==> config.mk <==
export PLATFORM = asap7
export DESIGN_NAME = craps_game
export DESIGN_NICKNAME = d
export VERILOG_FILES = /design/src/rtl/craps_pkg.sv /design/src/rtl/rise_detect.sv /design/src/rtl/craps_game.sv
export SDC_FILE = /design/constraint.sdc
export NUM_CORES = 1
export LEC_CHECK = 0
export BUFFER_PORTS_ARGS = -buffer_cell BUFx4_ASAP7_75t_R
export CAP_MARGIN = 25
export CORE_MARGIN = 1.5
export CORE_UTILIZATION = 55
export CORNER = TC
export CTS_CLUSTER_DIAMETER = 20
export DETAILED_ROUTE_END_ITERATION = 8
export HOLD_SLACK_MARGIN = 5.0
export PLACE_DENSITY = 0.83
export SYNTH_ARGS = -nofsm -noshare
export SYNTH_HDL_FRONTEND = slang
export SYNTH_SLANG_ARGS = --single-unit
==> constraint.sdc <==
# times in ps, capacitances in fF
create_clock -name clk -period 400 [get_ports clk]
set_clock_uncertainty 20 [all_clocks]
set_input_delay 20 -clock clk [delete_from_list [all_inputs] [get_ports clk]]
set_output_delay 20 -clock clk [all_outputs]
set_load 1 [all_outputs]
==> src/rtl/craps_pkg.sv <==
// Craps rules engine shared types and constants.
// Holds the game state enum and the sums the rules test against.
package craps_pkg;

  typedef enum logic [1:0] {
    COME_OUT = 2'd0,
    POINT    = 2'd1,
    WIN      = 2'd2,
    LOSE     = 2'd3
  } state_t;

  localparam logic [3:0] SUM_TWO    = 4'd2;
  localparam logic [3:0] SUM_THREE  = 4'd3;
  localparam logic [3:0] SUM_SEVEN  = 4'd7;
  localparam logic [3:0] SUM_ELEVEN = 4'd11;
  localparam logic [3:0] SUM_TWELVE = 4'd12;

  localparam logic [7:0] ROLL_CNT_MAX = 8'd255;

  function automatic logic [3:0] dice_sum(
    input logic [2:0] a,
    input logic [2:0] b
  );
    return {1'b0, a} + {1'b0, b};
  endfunction

endpackage

==> src/rtl/rise_detect.sv <==
// Rising-edge detector: one registered delay and an AND-NOT.
// Ports: clk, rst (sync, high), d level in, rise pulse out.
module rise_detect #(
  parameter logic RST_VAL = 1'b1
) (
  input  logic clk,
  input  logic rst,
  input  logic d,
  output logic rise
);

  logic d_q;

  // Resetting to 1 keeps a level already high at reset release
  // from looking like a fresh edge.
  always_ff @(posedge clk) begin
    if (rst) d_q <= RST_VAL;
    else     d_q <= d;
  end

  assign rise = d & ~d_q;

endmodule

==> src/rtl/craps_game.sv <==
// Craps rules engine: scores each settled roll, holds win/lose.
// Ports: clk, rst, die_a/die_b, choose, new_game -> sum, point, win, lose, roll_count.
module craps_game
  import craps_pkg::*;
(
  input  logic       clk,
  input  logic       rst,
  input  logic [2:0] die_a,
  input  logic [2:0] die_b,
  input  logic       choose,
  input  logic       new_game,
  output logic [3:0] sum,
  output logic [3:0] point,
  output logic       win,
  output logic       lose,
  output logic [7:0] roll_count
);

  state_t     state;
  logic       choose_rise;
  logic       roll_ev;
  logic [3:0] roll_sum;
  logic [7:0] cnt_next;

  rise_detect #(
    .RST_VAL(1'b1)
  ) u_rise (
    .clk (clk),
    .rst (rst),
    .d   (choose),
    .rise(choose_rise)
  );

  // A zero face means the die never rolled; the edge is dropped.
  assign roll_ev  = choose_rise & (|die_a) & (|die_b);
  assign roll_sum = dice_sum(die_a, die_b);
  assign cnt_next = (roll_count == ROLL_CNT_MAX) ?
                    roll_count : roll_count + 8'd1;

  always_ff @(posedge clk) begin
    if (rst) begin
      state      <= COME_OUT;
      sum        <= '0;
      point      <= '0;
      roll_count <= '0;
      win        <= 1'b0;
      lose       <= 1'b0;
    end else begin
      unique case (state)
        COME_OUT: begin
          if (roll_ev) begin
            sum        <= roll_sum;
            roll_count <= cnt_next;
            unique case (1'b1)
              (roll_sum == SUM_SEVEN),
              (roll_sum == SUM_ELEVEN): begin
                state <= WIN;
                win   <= 1'b1;
              end
              (roll_sum == SUM_TWO),
              (roll_sum == SUM_THREE),
              (roll_sum == SUM_TWELVE): begin
                state <= LOSE;
                lose  <= 1'b1;
              end
              default: begin
                state <= POINT;
                point <= roll_sum;
              end
            endcase
          end
        end
        POINT: begin
          if (roll_ev) begin
            sum        <= roll_sum;
            roll_count <= cnt_next;
            // Point can never be 7, so the order here is only formal.
            if (roll_sum == point) begin
              state <= WIN;
              win   <= 1'b1;
            end else if (roll_sum == SUM_SEVEN) begin
              state <= LOSE;
              lose  <= 1'b1;
            end
          end
        end
        WIN, LOSE: begin
          if (new_game) begin
            state      <= COME_OUT;
            sum        <= '0;
            point      <= '0;
            roll_count <= '0;
            win        <= 1'b0;
            lose       <= 1'b0;
          end
        end
        default: begin
          state <= COME_OUT;
          win   <= 1'b0;
          lose  <= 1'b0;
        end
      endcase
    end
  end

endmodule

-- Word-level counts from Yosys, hierarchy flattened
Index checks and enable logic that the tools add are counted.
- bits of input ports: 10
- output and inout port bits: 18
- flip-flop bits (word level): 21
- logic and storage cells: 79
- reductions and logical operators: 15
- mux-type cells: 29
- bitwise gates (word level): 4
- $add $sub $neg: 2
- equal/unequal tests: 22
- operators by type and width (kind ; count):
    two-way mux 8 bit ; 3
    two-way mux 4 bit ; 4
    inequality test 2 bit, second input constant ; 8
    case mux 4 bit (2 select lines) ; 2
    case mux 8 bit (2 select lines) ; 1
    two-way mux 1 bit ; 10
    two-way mux 2 bit ; 5
    OR reduction 3 bit ; 3
    adder 8 x 1 -> 8 bit, second input constant ; 1
    == test 4 x 2 -> 1 bit, second input constant ; 2
    == test 4 bit, second input constant ; 2
    == test 8 bit, second input constant ; 1
    AND reduction 4 bit ; 2
    inequality test 2 x 1 -> 1 bit, second input constant ; 3
    case mux 1 bit (3 select lines) ; 2
    case mux 2 bit (3 select lines) ; 1
    AND reduction 6 bit ; 1
    OR reduction 2 bit ; 3
    AND reduction 5 bit ; 1
    OR reduction 5 bit ; 1
    adder 3 x 3 -> 4 bit ; 1
    == test 2 bit, second input constant ; 2
    == test 4 x 3 -> 1 bit, second input constant ; 1
    == test 4 bit ; 1
    other kinds (9) ; 11

-- Logic depth before layout (Yosys ltp)
Gate-level depths: netlist of run 1.
- depth after elaboration: 6
- depth in mapped cells: 8

-- Hierarchy
A second synthesis of run 1 with hierarchy kept.
- cells, all modules: 168
- area, all modules: 20.995 sq um
- modules (own cells, without submodules) (module ; cells each ; times used ; area an instance (sq um)):
    craps_game ; 165 ; 1 ; 20.441
    rise_detect ; 3 ; 1 ; 0.554

-- Worst setup path before layout of run 1
Ideal clock, no wire load.
- path kind: register to register
- start: register roll_count[0]
- end: register roll_count[4]
- setup slack: 98.4 ps
- period minus slack after synthesis: 301.6 ps
- data arrival time: 274.9 ps
- buffers on the path: 0
- stages on the path, launching flop included: 7
- cell sequence: DFFHQNx1 OR5x1 OR4x1 AOI21x1 OR5x1 NAND2x1 OA211x2
- cells in the longest elaborated chain, start to end: 4
- RTL lines (element ; line ; text):
    start, declared ; craps_game.sv:16 ; output logic [7:0] roll_count
    start signal, assigned ; craps_game.sv:53 ; roll_count <= cnt_next;
    start signal, assigned ; craps_game.sv:76 ; roll_count <= cnt_next;
    adder 8 x 1 -> 8 bit ; craps_game.sv:38 ; roll_count : roll_count + 8'd1;
    two-way mux 8 bit ; craps_game.sv:37 ; assign cnt_next = (roll_count == ROLL_CNT_MAX) ?
    two-way mux 8 bit ; craps_game.sv:51, craps_game.sv:74 ;
    case mux 8 bit (2 select lines) ; craps_game.sv:49 ; unique case (state)
Parallel ways exist; a longest one is shown, timed or not. The select of a mux whose other input is x is not followed.
A chain may end at the register's enable or synchronous reset.

-- Final worst setup path of run 1
- start: register state[1]
- end: register roll_count[4]
- cells in the longest elaborated chain, start to end: 4
- RTL lines (element ; line ; text):
    start, declared ; craps_game.sv:19 ; state_t state;
    start signal, assigned ; craps_game.sv:42 ; state <= COME_OUT;
    start signal, assigned ; craps_game.sv:57 ; state <= WIN;
    start signal, assigned ; craps_game.sv:63 ; state <= LOSE;
    == test 2 x 1 -> 1 bit (tied with other cells) ; craps_game.sv:49 ;
    OR reduction 2 bit, on equally long branches ; n/a ;
    inequality test 2 bit (no line) / inequality test 2 x 1 -> 1 bit (equally long branches) ; n/a ;
    AND reduction 3 bit (no line) ; n/a ;
Parallel ways exist; a longest one is shown, timed or not.

==> flow_summary_export.csv, run 1 <==
group,metric,value,unit
status,status,"completed",
die,ios,28,
detailed_routing,drt_pass1_iterations,4,
sta,rsz0062_at_grt,"false",
power_and_ir_drop,ir_drop,3.620,mV
clocking,htreeDepth,1,
layout,syn2layout_area_growth,24.06,%
clocking,clock_sinks,21,
power_and_ir_drop,power,0.1359,mW
synthesis,synth.largest_area_cell,"DFFHQNx1",
worst_setup_path,worst-setup-path-type,"flip-flop to flip-flop",
synthesis,synth_fa_ha_area_frac,0.01094,
sta,setup_viol,0,
hold_path,hp-class,"input port to flip-flop",
sta,max_slew.worst_pin.slew,116.6,ps
die,rows,21,
grt,grt_usage,0.05620,
detailed_routing,routedWlPerCell,1.560,um
synthesis,synth_top_area_share,0.3281,
synthesis,async_flop_share,0,
sta,clock.fmax,3010,MHz
die,start_util,0.5696,
clocking,cts-buffers-inserted,3,
placed_design,io_buffers,27,
die,die-area,77.88,um2
detailed_routing,drc,0,
synthesis,avgSynthCellArea,0.1212,um2
sta,fin_setup_tns,0,ps
worst_setup_path,r2r_slack,68,ps
layout,finalNetCount,202,
clocking,insertion_delay,48,ps
grt,grt_max_degree,12,
layout,n_fill_cell,185,
clocking,clk_pin_slew,36,ps
sta,drv_slew,0,
synthesis,ys_seq_area_frac,0.3281,
hold_path,whs_path_depth,5,
synthesis,synth_comb_area_leader,"simple AND/OR/NAND/NOR gates",
run,cap_viol_max_count,0,
synthesis,synth_ff_type,"DFFHQNx1",
sta,period_needed,332.3,ps
die,die_x,8.825,um
grt,overflow,0,
clocking,cts_buffer_depth,2,
power_and_ir_drop,leakage,22.07,nW
sta,hold_viol_final,0,
placed_design,dp.final_hpwl,287.7,um
synthesis,synth_area,18.66,um2
synthesis,synth_area_leaders,"DFFHQNx1 33%, INVx1 6.1%, AND2x2 5.6%",
layout,fin_area,23.15,um2
synthesis,syn_inst,154,
placed_design,gp_congestion,0.4966,
sta,holdWs,20.08,ps
synthesis,synth_compound_area_frac,0.2125,
grt,grt_pass1_wl,588,um
worst_setup_path,worstSetupEndpointType,"flip-flop",
synthesis,synth-xor-area-share,0.06250,
clocking,postCtsResizedCells,0,
layout,drive_gt1_frac,0.3947,
detailed_routing,routed_wl,362,um
grt,grt_pass1_vias,1389,
sta,relSlewSlack,0.6357,
synthesis,yosys.cell_count.top_type,"INVx1",
hold_path,min_to,"point[3]",
detailed_routing,vias,1468,
die,die_h,8.825,um
power_and_ir_drop,power_density,5870,nW/um2
synthesis,yosys_warnings,1,
synthesis,synth-simple-area-share,0.2977,
worst_setup_path,timing.rr.end,"roll_count[4]",
worst_setup_path,critPathRequiredTime,420,ps
synthesis,synth-seq-cells,21,
placed_design,placed_area,22.13,um2
die,coreArea,32.76,um2
synthesis,synth_common_cells,"26 x INVx1, 21 x DFFHQNx1, 12 x AND2x2",
worst_setup_path,cp_max_fo,11,
worst_setup_path,startpoint_type,"flip-flop",
layout,final_util,0.7067,
synthesis,synth_nets,165,
layout,insertedDiodeCount,0,
sta,min_period_over_period,0.8307,
detailed_routing,drt-initial-drc-count,46,
detailed_routing,antenna_left,0,
clocking,cts_root_buffer,"BUFx2",
detailed_routing,avgViaCountPerCell,6.328,
worst_setup_path,worstRegToRegCells,6,
clocking,cts_tree,"built",
worst_setup_path,crit_arrival,352,ps
synthesis,yosysUniqueCellTypes,33,
hold_path,hp-start,"rst",
worst_setup_path,r2r-start,"state[1]",
==> flip-flops by register name (all words and copies together) (netlist names) <==
name        cells
win             1
state           2
u_rise.d_q      1
sum             4
roll_count      8
lose            1
point           4
==> layout make-up <==
class	count	area [um2]	share of cell area
tap	42	1.225	0.05290
sequential	21	6.124	0.2645
timing repair buffer	37	3.485	0.1505
inverter	26	1.137	0.04912
multi-input combinational	102	10.89	0.4704
clock buffer	4	0.2916	0.01259
==> report_power, final <==
group | internal (mW) | leakage (nW) | total (mW) | switching (mW)
clock network | 0.0102 | 0.273 | 0.0286 | 0.0183
registers | 0.0653 | 4.62 | 0.0682 | 0.00288
logic | 0.0203 | 17.2 | 0.0392 | 0.0189
==> cell families (layout without fill, tap and decap cells) <==
group / Yosys count / after routing
buffers and inverters: 31 / 67
flip-flops: 21 / 21
XOR/XNOR: 7 / 7
AO/OA/AOI/OAI: 35 / 35
adder cells (fa/ha/maj): 1 / 1
AND/OR/NAND/NOR: 59 / 59
==> per-stage QoR <==
stage,setup slack [ps],std cells
after global placement,49.73,218
after floorplan,98.37,154
after global routing,59.55,232
after CTS,69.45,232
final,67.74,232
after detailed placement,44.38,218
==> per-layer routing <==
| metal | vias up | routed length (um) | GRT usage |
|---|---|---|---|
| M2 | 770 | 138 | 0.1226 |
| M7 | - | 0 | 0 |
| M3 | 93 | 178 | 0.1138 |
| M5 | 0 | 9 | 0.01086 |
| M4 | 15 | 36 | 0.02482 |
| M1 | 590 | - | - |
| M6 | 0 | 0 | 0 |
==> worst max-delay path by stage <==
stage                     depth (start not counted)            end          start
after global routing                              6  roll_count[4]       state[1]
after CTS                                         6  roll_count[4]       state[1]
final                                             6  roll_count[4]       state[1]
after floorplan                                   6  roll_count[4]  roll_count[0]
after detailed placement                          8       state[1]       die_b[0]
after global placement                            7       state[0]       die_b[0]
==> critical path: stages (launching register included) <==
cell      delay [ps]
DFFHQNx1          92
AND3x1            38
AND3x2            42
AOI21x1           31
OR5x1             58
NAND2x1           13
OA211x2           27
==> cell usage in the layout, fill, tap and decap left out <==
cell type,count
BUFx4,27
INVx1,26
DFFHQNx1,21
BUFx2,14
AND2x2,12
AO21x1,10
NAND2x1,9
NOR2x1,8
AND3x1,7
OR3x1,6
OA211x2,5
OAI21x1,4
OR4x1,4
OA21x2,4
AO22x1,3
XNOR2x1,3
AOI21x1,3
AND5x1,3
AND3x2,2
OR2x2,2
AO221x1,2
XOR2x2,2
XNOR2x2,2
OR5x1,2
AO31x2,1
OR2x6,1
AND4x1,1
OAI22x1,1
OR4x2,1
AND4x2,1
AO21x2,1
AO32x1,1
FAx1,1
==> timing repair <==
action,CTS,global route
hold buffers,10,0
hold endpoints to repair,11,0
setup buffers,0,0
No activity file was read; power rests on OpenSTA's default activity.
==> inputs of run 2 (changes only) <==
==> constraint.sdc (replaced) <==
# times in ps, capacitances in fF
create_clock -name clk -period 340 [get_ports clk]
set_clock_uncertainty 20 [all_clocks]
set_input_delay 17 -clock clk [delete_from_list [all_inputs] [get_ports clk]]
set_output_delay 17 -clock clk [all_outputs]
set_load 1 [all_outputs]
==> flow_summary_export.csv, run 2 (synthesized netlist as in run 1, its figures left out) <==
group,metric,value,unit
status,status,"completed",
power_and_ir_drop,p_sw_frac,0.2879,
grt,grt_pass1_wl,629,um
placed_design,dp.cells,225,
die,die_h,8.825,um
sta,hold_viol_final,0,
worst_setup_path,r2r_slack,21,ps
clocking,postCtsResizedCells,0,
clocking,insertion_delay,48,ps
worst_setup_path,cp_max_fo,7,
worst_setup_path,timing.rr.end,"roll_count[4]",
power_and_ir_drop,leakage,23.31,nW
layout,insertedDiodeCount,0,
layout,reg_top3,"roll_count: 8 flops, point: 4 flops, sum: 4 flops",
detailed_routing,routed_wl,374,um
layout,syn2layout_area_growth,27.66,%
clocking,cts_setup_buffers,0,
worst_setup_path,worstRegToRegCells,6,
clocking,cts-buffers-inserted,3,
layout,finalNetCount,208,
detailed_routing,antenna_left,0,
sta,period_needed,318.9,ps
layout,top_register,"roll_count",
power_and_ir_drop,p_clk_frac,0.261,
grt,grt_usage,0.06073,
placed_design,placed_area,22.74,um2
worst_setup_path,r2r-start,"roll_count[2]",
power_and_ir_drop,seq_power_share,0.454,
sta,drv_slew,0,
die,die_x,8.825,um
worst_setup_path,worstSetupEndpointType,"flip-flop",
clocking,htreeDepth,1,
sta,max_slew.worst_pin.slew,111.7,ps
detailed_routing,drt-initial-drc-count,37,
power_and_ir_drop,power_switching,0.04991,mW
placed_design,io_buffers,27,
grt,grt_pass1_vias,1457,
hold_path,min_to,"roll_count[5]",
die,coreArea,32.76,um2
layout,drive_gt1_frac,0.4133,
die,rows,21,
placed_design,dp.final_hpwl,303.1,um
die,start_util,0.5696,
power_and_ir_drop,power_density,7277,nW/um2
hold_path,whs_path_depth,4,
sta,min_period_over_period,0.9381,
clocking,clock_sinks,21,
die,die-area,77.88,um2
power_and_ir_drop,internal_power,0.1234,mW
sta,relSlewSlack,0.6510,
sta,clock.fmax,3135,MHz
hold_path,hp-class,"input port to flip-flop",
clocking,cts_buffer_depth,2,
detailed_routing,vias,1483,
run,cap_viol_max_count,0,
worst_setup_path,worst-setup-path-type,"flip-flop to flip-flop",
layout,largest_reg_flops,8,
hold_path,hp-start,"rst",
power_and_ir_drop,power,0.1734,mW
sta,rsz0062_at_grt,"false",
detailed_routing,drc,0,
grt,overflow,0,
grt,grt_max_degree,13,
worst_setup_path,startpoint_type,"flip-flop",
clocking,hold_buffers,9,
clocking,cts_tree,"built",
worst_setup_path,critPathRequiredTime,372,ps
layout,fin_area,23.82,um2
detailed_routing,routedWlPerCell,1.571,um
worst_setup_path,crit_arrival,351,ps
detailed_routing,avgViaCountPerCell,6.231,
power_and_ir_drop,ir_drop,4.811,mV
die,ios,28,
detailed_routing,drt_pass1_iterations,2,
layout,final_cell_mix,"27 x BUFx4, 26 x INVx1, 21 x DFFHQNx1",
layout,final_cells,238,
layout,layout_commonest_cell,"BUFx4",
clocking,clk_pin_slew,39,ps
placed_design,gp_congestion,0.4937,
sta,setup_viol,0,
clocking,cts_root_buffer,"BUFx2",
power_and_ir_drop,p_comb_frac,0.285,
[run 2: area by class of cell]
cell class,count,area (um2)
clock buffer,4,0.4228
timing repair buffer,43,4.024
multi-input combinational,102,10.89
inverter,26,1.137
tap,42,1.225
sequential,21,6.124
fill,190,8.938
[run 2: worst max-delay path, stage by stage (launching register included)]
cell and delay (ps):
DFFHQNx1 73, OR5x1 63, OR4x1 48, AOI21x1 34, OR5x1 39, NAND2x1 9, OA211x2 35
[run 2: per-layer routing]
metal  track usage  routed length [um]
M3          0.1267                 182
M6               0                   0
M7               0                   0
M2          0.1292                 144
M4         0.02640                  39
M5         0.01140                   8
[run 2: power groups by stage]
stage / clock, mW / combinational [mW] / sequential [mW]
finish: 0.0452 / 0.0494 / 0.0788
global route: 0.0471 / 0.0516 / 0.0789
CTS: 0.0449 / 0.0493 / 0.0787
detailed placement: 0 / 0.0474 / 0.0821
global placement: 0 / 0.0467 / 0.0821
floorplan: 0 / 0.0361 / 0.0823
[run 2: through the flow]
stage | TNS [ps] | worst slack [ps] | util | hold slack, ps
4_1_cts | 0 | 22.83 | 0.7272 | 7.938
6_report | 0 | 21.06 | 0.7272 | 8.209
3_5_place_dp | -16.09 | -8.043 | 0.6943 | 33.10
3_3_place_gp | -9.237 | -4.828 | 0.6943 | 32.75
5_1_grt | 0 | 13.36 | 0.7272 | 8.187
2_1_floorplan | 0 | 38.37 | - | 7.673
[run 2: how the worst max path moves through the flow]
stage,from,to,slack [ps],cells past startpoint
finish,roll_count[2],roll_count[4],21,6
global placement,die_a[1],state[0],-5,7
detailed placement,die_a[1],state[1],-8,8
floorplan,roll_count[0],roll_count[4],38,6
global route,roll_count[2],roll_count[4],13,6
CTS,roll_count[2],roll_count[4],23,6
==> inputs of run 3 (changes only) <==
--- a/config.mk
+++ b/config.mk
@@ -8,12 +8,14 @@
 export BUFFER_PORTS_ARGS = -buffer_cell BUFx4_ASAP7_75t_R
 export CAP_MARGIN = 25
 export CORE_MARGIN = 1.5
-export CORE_UTILIZATION = 55
+export CORE_UTILIZATION = 56
 export CORNER = TC
 export CTS_CLUSTER_DIAMETER = 20
 export DETAILED_ROUTE_END_ITERATION = 8
 export HOLD_SLACK_MARGIN = 5.0
-export PLACE_DENSITY = 0.83
+export PLACE_DENSITY = 0.84
 export SYNTH_ARGS = -nofsm -noshare
 export SYNTH_HDL_FRONTEND = slang
+export SYNTH_HIERARCHICAL = 1
+export SYNTH_MINIMUM_KEEP_SIZE = 0
 export SYNTH_SLANG_ARGS = --single-unit
==> flow_summary_export.csv, run 3 <==
group,metric,value,unit
status,status,"completed",
worst_setup_path,slowest_delay,71,ps
detailed_routing,m3WireLength,195,um
synthesis,synth_area_leaders,"DFFHQNx1 29%, INVx1 5.4%, AO21x1 4.6%",
sta,drv_slew,0,
synthesis,synth-seq-cells,21,
sta,clock.fmax,3265,MHz
synthesis,yosysUniqueCellTypes,36,
die,die_h,9.123,um
placed_design,dp.cells,235,
worst_setup_path,crit_arrival,327,ps
layout,insertedDiodeCount,0,
synthesis,synth_common_cells,"26 x INVx1, 21 x DFFHQNx1, 11 x AO21x1",
clocking,cts-buffers-inserted,3,
synthesis,synth-xor-area-share,0.07778,
detailed_routing,drc,0,
clocking,cts_setup_buffers,0,
worst_setup_path,startpoint_type,"flip-flop",
power_and_ir_drop,power_density,6573,nW/um2
synthesis,synth_comb_area_leader,"simple AND/OR/NAND/NOR gates",
power_and_ir_drop,leakage,24.57,nW
power_and_ir_drop,p_comb_frac,0.273,
clocking,clock_sinks,21,
synthesis,yosys_warnings,33,
grt,grt_max_degree,13,
synthesis,synth_top_area_share,0.2917,
detailed_routing,antenna_left,0,
sta,holdWs,9.922,ps
die,coreArea,36.25,um2
synthesis,synth-simple-area-share,0.2653,
synthesis,avgSynthCellArea,0.1250,um2
grt,grt.busiest_layer,"M3",
detailed_routing,drt_pass1_iterations,2,
synthesis,async_flop_share,0,
detailed_routing,drt-initial-drc-count,15,
sta,hold_viol_final,0,
layout,final_cells,246,
power_and_ir_drop,ir_drop,2.717,mV
worst_setup_path,crit_slowest_cell,"DFFHQNx1",
power_and_ir_drop,power_switching,0.04736,mW
worst_setup_path,critPathRequiredTime,361,ps
placed_design,gp_congestion,0.4956,
layout,layout_commonest_cell,"BUFx4",
layout,final_cell_mix,"27 x BUFx4, 26 x INVx1, 21 x DFFHQNx1",
layout,syn2layout_area_growth,20.90,%
placed_design,dp.final_hpwl,318.6,um
synthesis,synth.largest_area_cell,"DFFHQNx1",
die,rows,22,
detailed_routing,avgViaCountPerCell,6.159,
sta,period_needed,306.3,ps
layout,drive_gt1_frac,0.4158,
detailed_routing,routed_wl,390,um
die,die-area,83.23,um2
worst_setup_path,worst-setup-path-type,"flip-flop to flip-flop",
power_and_ir_drop,p_clk_frac,0.265,
detailed_routing,vias,1515,
detailed_routing,wl_m4,35,um
grt,m3_usage,0.1255,
clocking,htreeDepth,1,
synthesis,synth_nets,179,
worst_setup_path,crit_family,"simple AND/OR/NAND/NOR gates",
worst_setup_path,cp.buffers_inverters,0,
worst_setup_path,cp_max_fo,4,
sta,max_slew.worst_pin.slew,73.54,ps
layout,finalNetCount,214,
hold_path,hp-class,"input port to flip-flop",
synthesis,synth_area,21.00,um2
grt,overflow,0,
grt,grt_usage,0.05877,
worst_setup_path,path_cells,"OR3x1, OR5x2, NAND3x2, OR3x2, XNOR2x1, AND2x4",
clocking,cts_buffer_depth,2,
grt,grt_pass1_wl,680,um
power_and_ir_drop,seq_power_share,0.461,
placed_design,io_buffers,27,
synthesis,yosys.cell_count.top_type,"INVx1",
clocking,cts_root_buffer,"BUFx2",
synthesis,synth_compound_area_frac,0.2535,
layout,top_register,"roll_count",
clocking,insertion_delay,48,ps
synthesis,ys_seq_area_frac,0.2917,
worst_setup_path,worstSetupEndpointType,"flip-flop",
power_and_ir_drop,internal_power,0.1195,mW
detailed_routing,routedWlPerCell,1.585,um
clocking,clk_pin_slew,37,ps
grt,grt_pass1_vias,1542,
layout,largest_reg_flops,8,
layout,reg_top3,"roll_count: 8 flops, point: 4 flops, sum: 4 flops",
run,cap_viol_max_count,0,
die,die_x,9.123,um
layout,n_fill_cell,199,
detailed_routing,wl_m2,146,um
synthesis,synth_fa_ha_area_frac,0.009722,
synthesis,synth_ff_type,"DFFHQNx1",
die,start_util,0.5792,
grt,m4_usage,0.02141,
sta,relSlewSlack,0.7702,
power_and_ir_drop,p_sw_frac,0.2839,
synthesis,syn_inst,168,
sta,rsz0062_at_grt,"false",
die,ios,28,
grt,use_m2,0.1216,
sta,min_period_over_period,0.9009,
sta,setup_viol,0,
clocking,cts_tree,"built",
-- run 3: cell types whose count changed after synthesis, moves of 3 or more --
cell / before / now
OR3x1: 6 / 10
OR4x1: 4 / 0
AOI211x1: 0 / 3
AOI21x1: 3 / 6
BUFx4f: 0 / 3
XNOR2x2: 2 / 5
-- run 3: cell type report --
class	count	area (um2)	area share
sequential	21	6.124	0.2412
tap	44	1.283	0.05055
inverter	27	1.210	0.04767
clock buffer	4	0.4228	0.01666
timing repair buffer	38	3.616	0.1424
multi-input combinational	112	12.73	0.5014
-- run 3: power by group through the flow --
stage	registers [mW]	logic, mW	clock network, mW
final	0.0770	0.0456	0.0443
after global routing	0.0771	0.0475	0.0464
after CTS	0.0770	0.0455	0.0443
after detailed placement	0.0804	0.0439	0
after global placement	0.0803	0.0432	0
after floorplan	0.0802	0.0355	0
-- run 3: cells by family (layout without fill, tap and decap cells) --
family / after synthesis / in the layout
AOI/OAI and AO/OA: 44 / 44
DFF: 21 / 21
buffers and inverters: 35 / 69
adders and majority gates: 1 / 1
xor gates and xnor gates: 10 / 10
and+or+nand+nor: 57 / 57
-- run 3: path summary, 6_finish.rpt --
check	from	end	slack (ps)	depth (start not counted)
worst max register to register	roll_count[3]	roll_count[4]	34	6
worst min-delay path	die_a[0]	sum[0]	10	4
worst max-delay path	roll_count[3]	roll_count[4]	34	6
worst min register to register	lose	lose	32	1
-- run 3: metrics by stage --
stage	utilization	setup TNS, ps	total power [mW]	setup slack (ps)	instance area [um2]
2_1_floorplan	-	0	0.1156	0.8712	21.00
3_3_place_gp	0.6746	0	0.1235	7.790	24.45
3_5_place_dp	0.6746	-9.543	0.1243	-3.112	24.45
4_1_cts	0.7003	0	0.1667	34.32	25.38
5_1_grt	0.7003	0	0.1710	26.91	25.38
6_report	0.7003	0	0.1668	33.70	25.38
-- run 3: worst reg2reg max path, stage delays in order (launching register included) --
cell and delay [ps]:
DFFHQNx1 71, OR3x1 38, OR5x2 68, NAND3x2 29, OR3x2 29, XNOR2x1 24, AND2x4 21
-- run 3: what timing repair did --
item                                   4_1_cts  5_1_grt
endpoints found under the hold margin       14        0
gates resized for setup                      0        0
hold buffers                                 7        0
-- run 3: metal layers --
metal | vias up | part of all wire
M5 | 0 | 0.031
M6 | 0 | 0
M1 | 623 | -
M3 | 82 | 0.50
M4 | 15 | 0.090
M7 | - | 0
M2 | 795 | 0.37
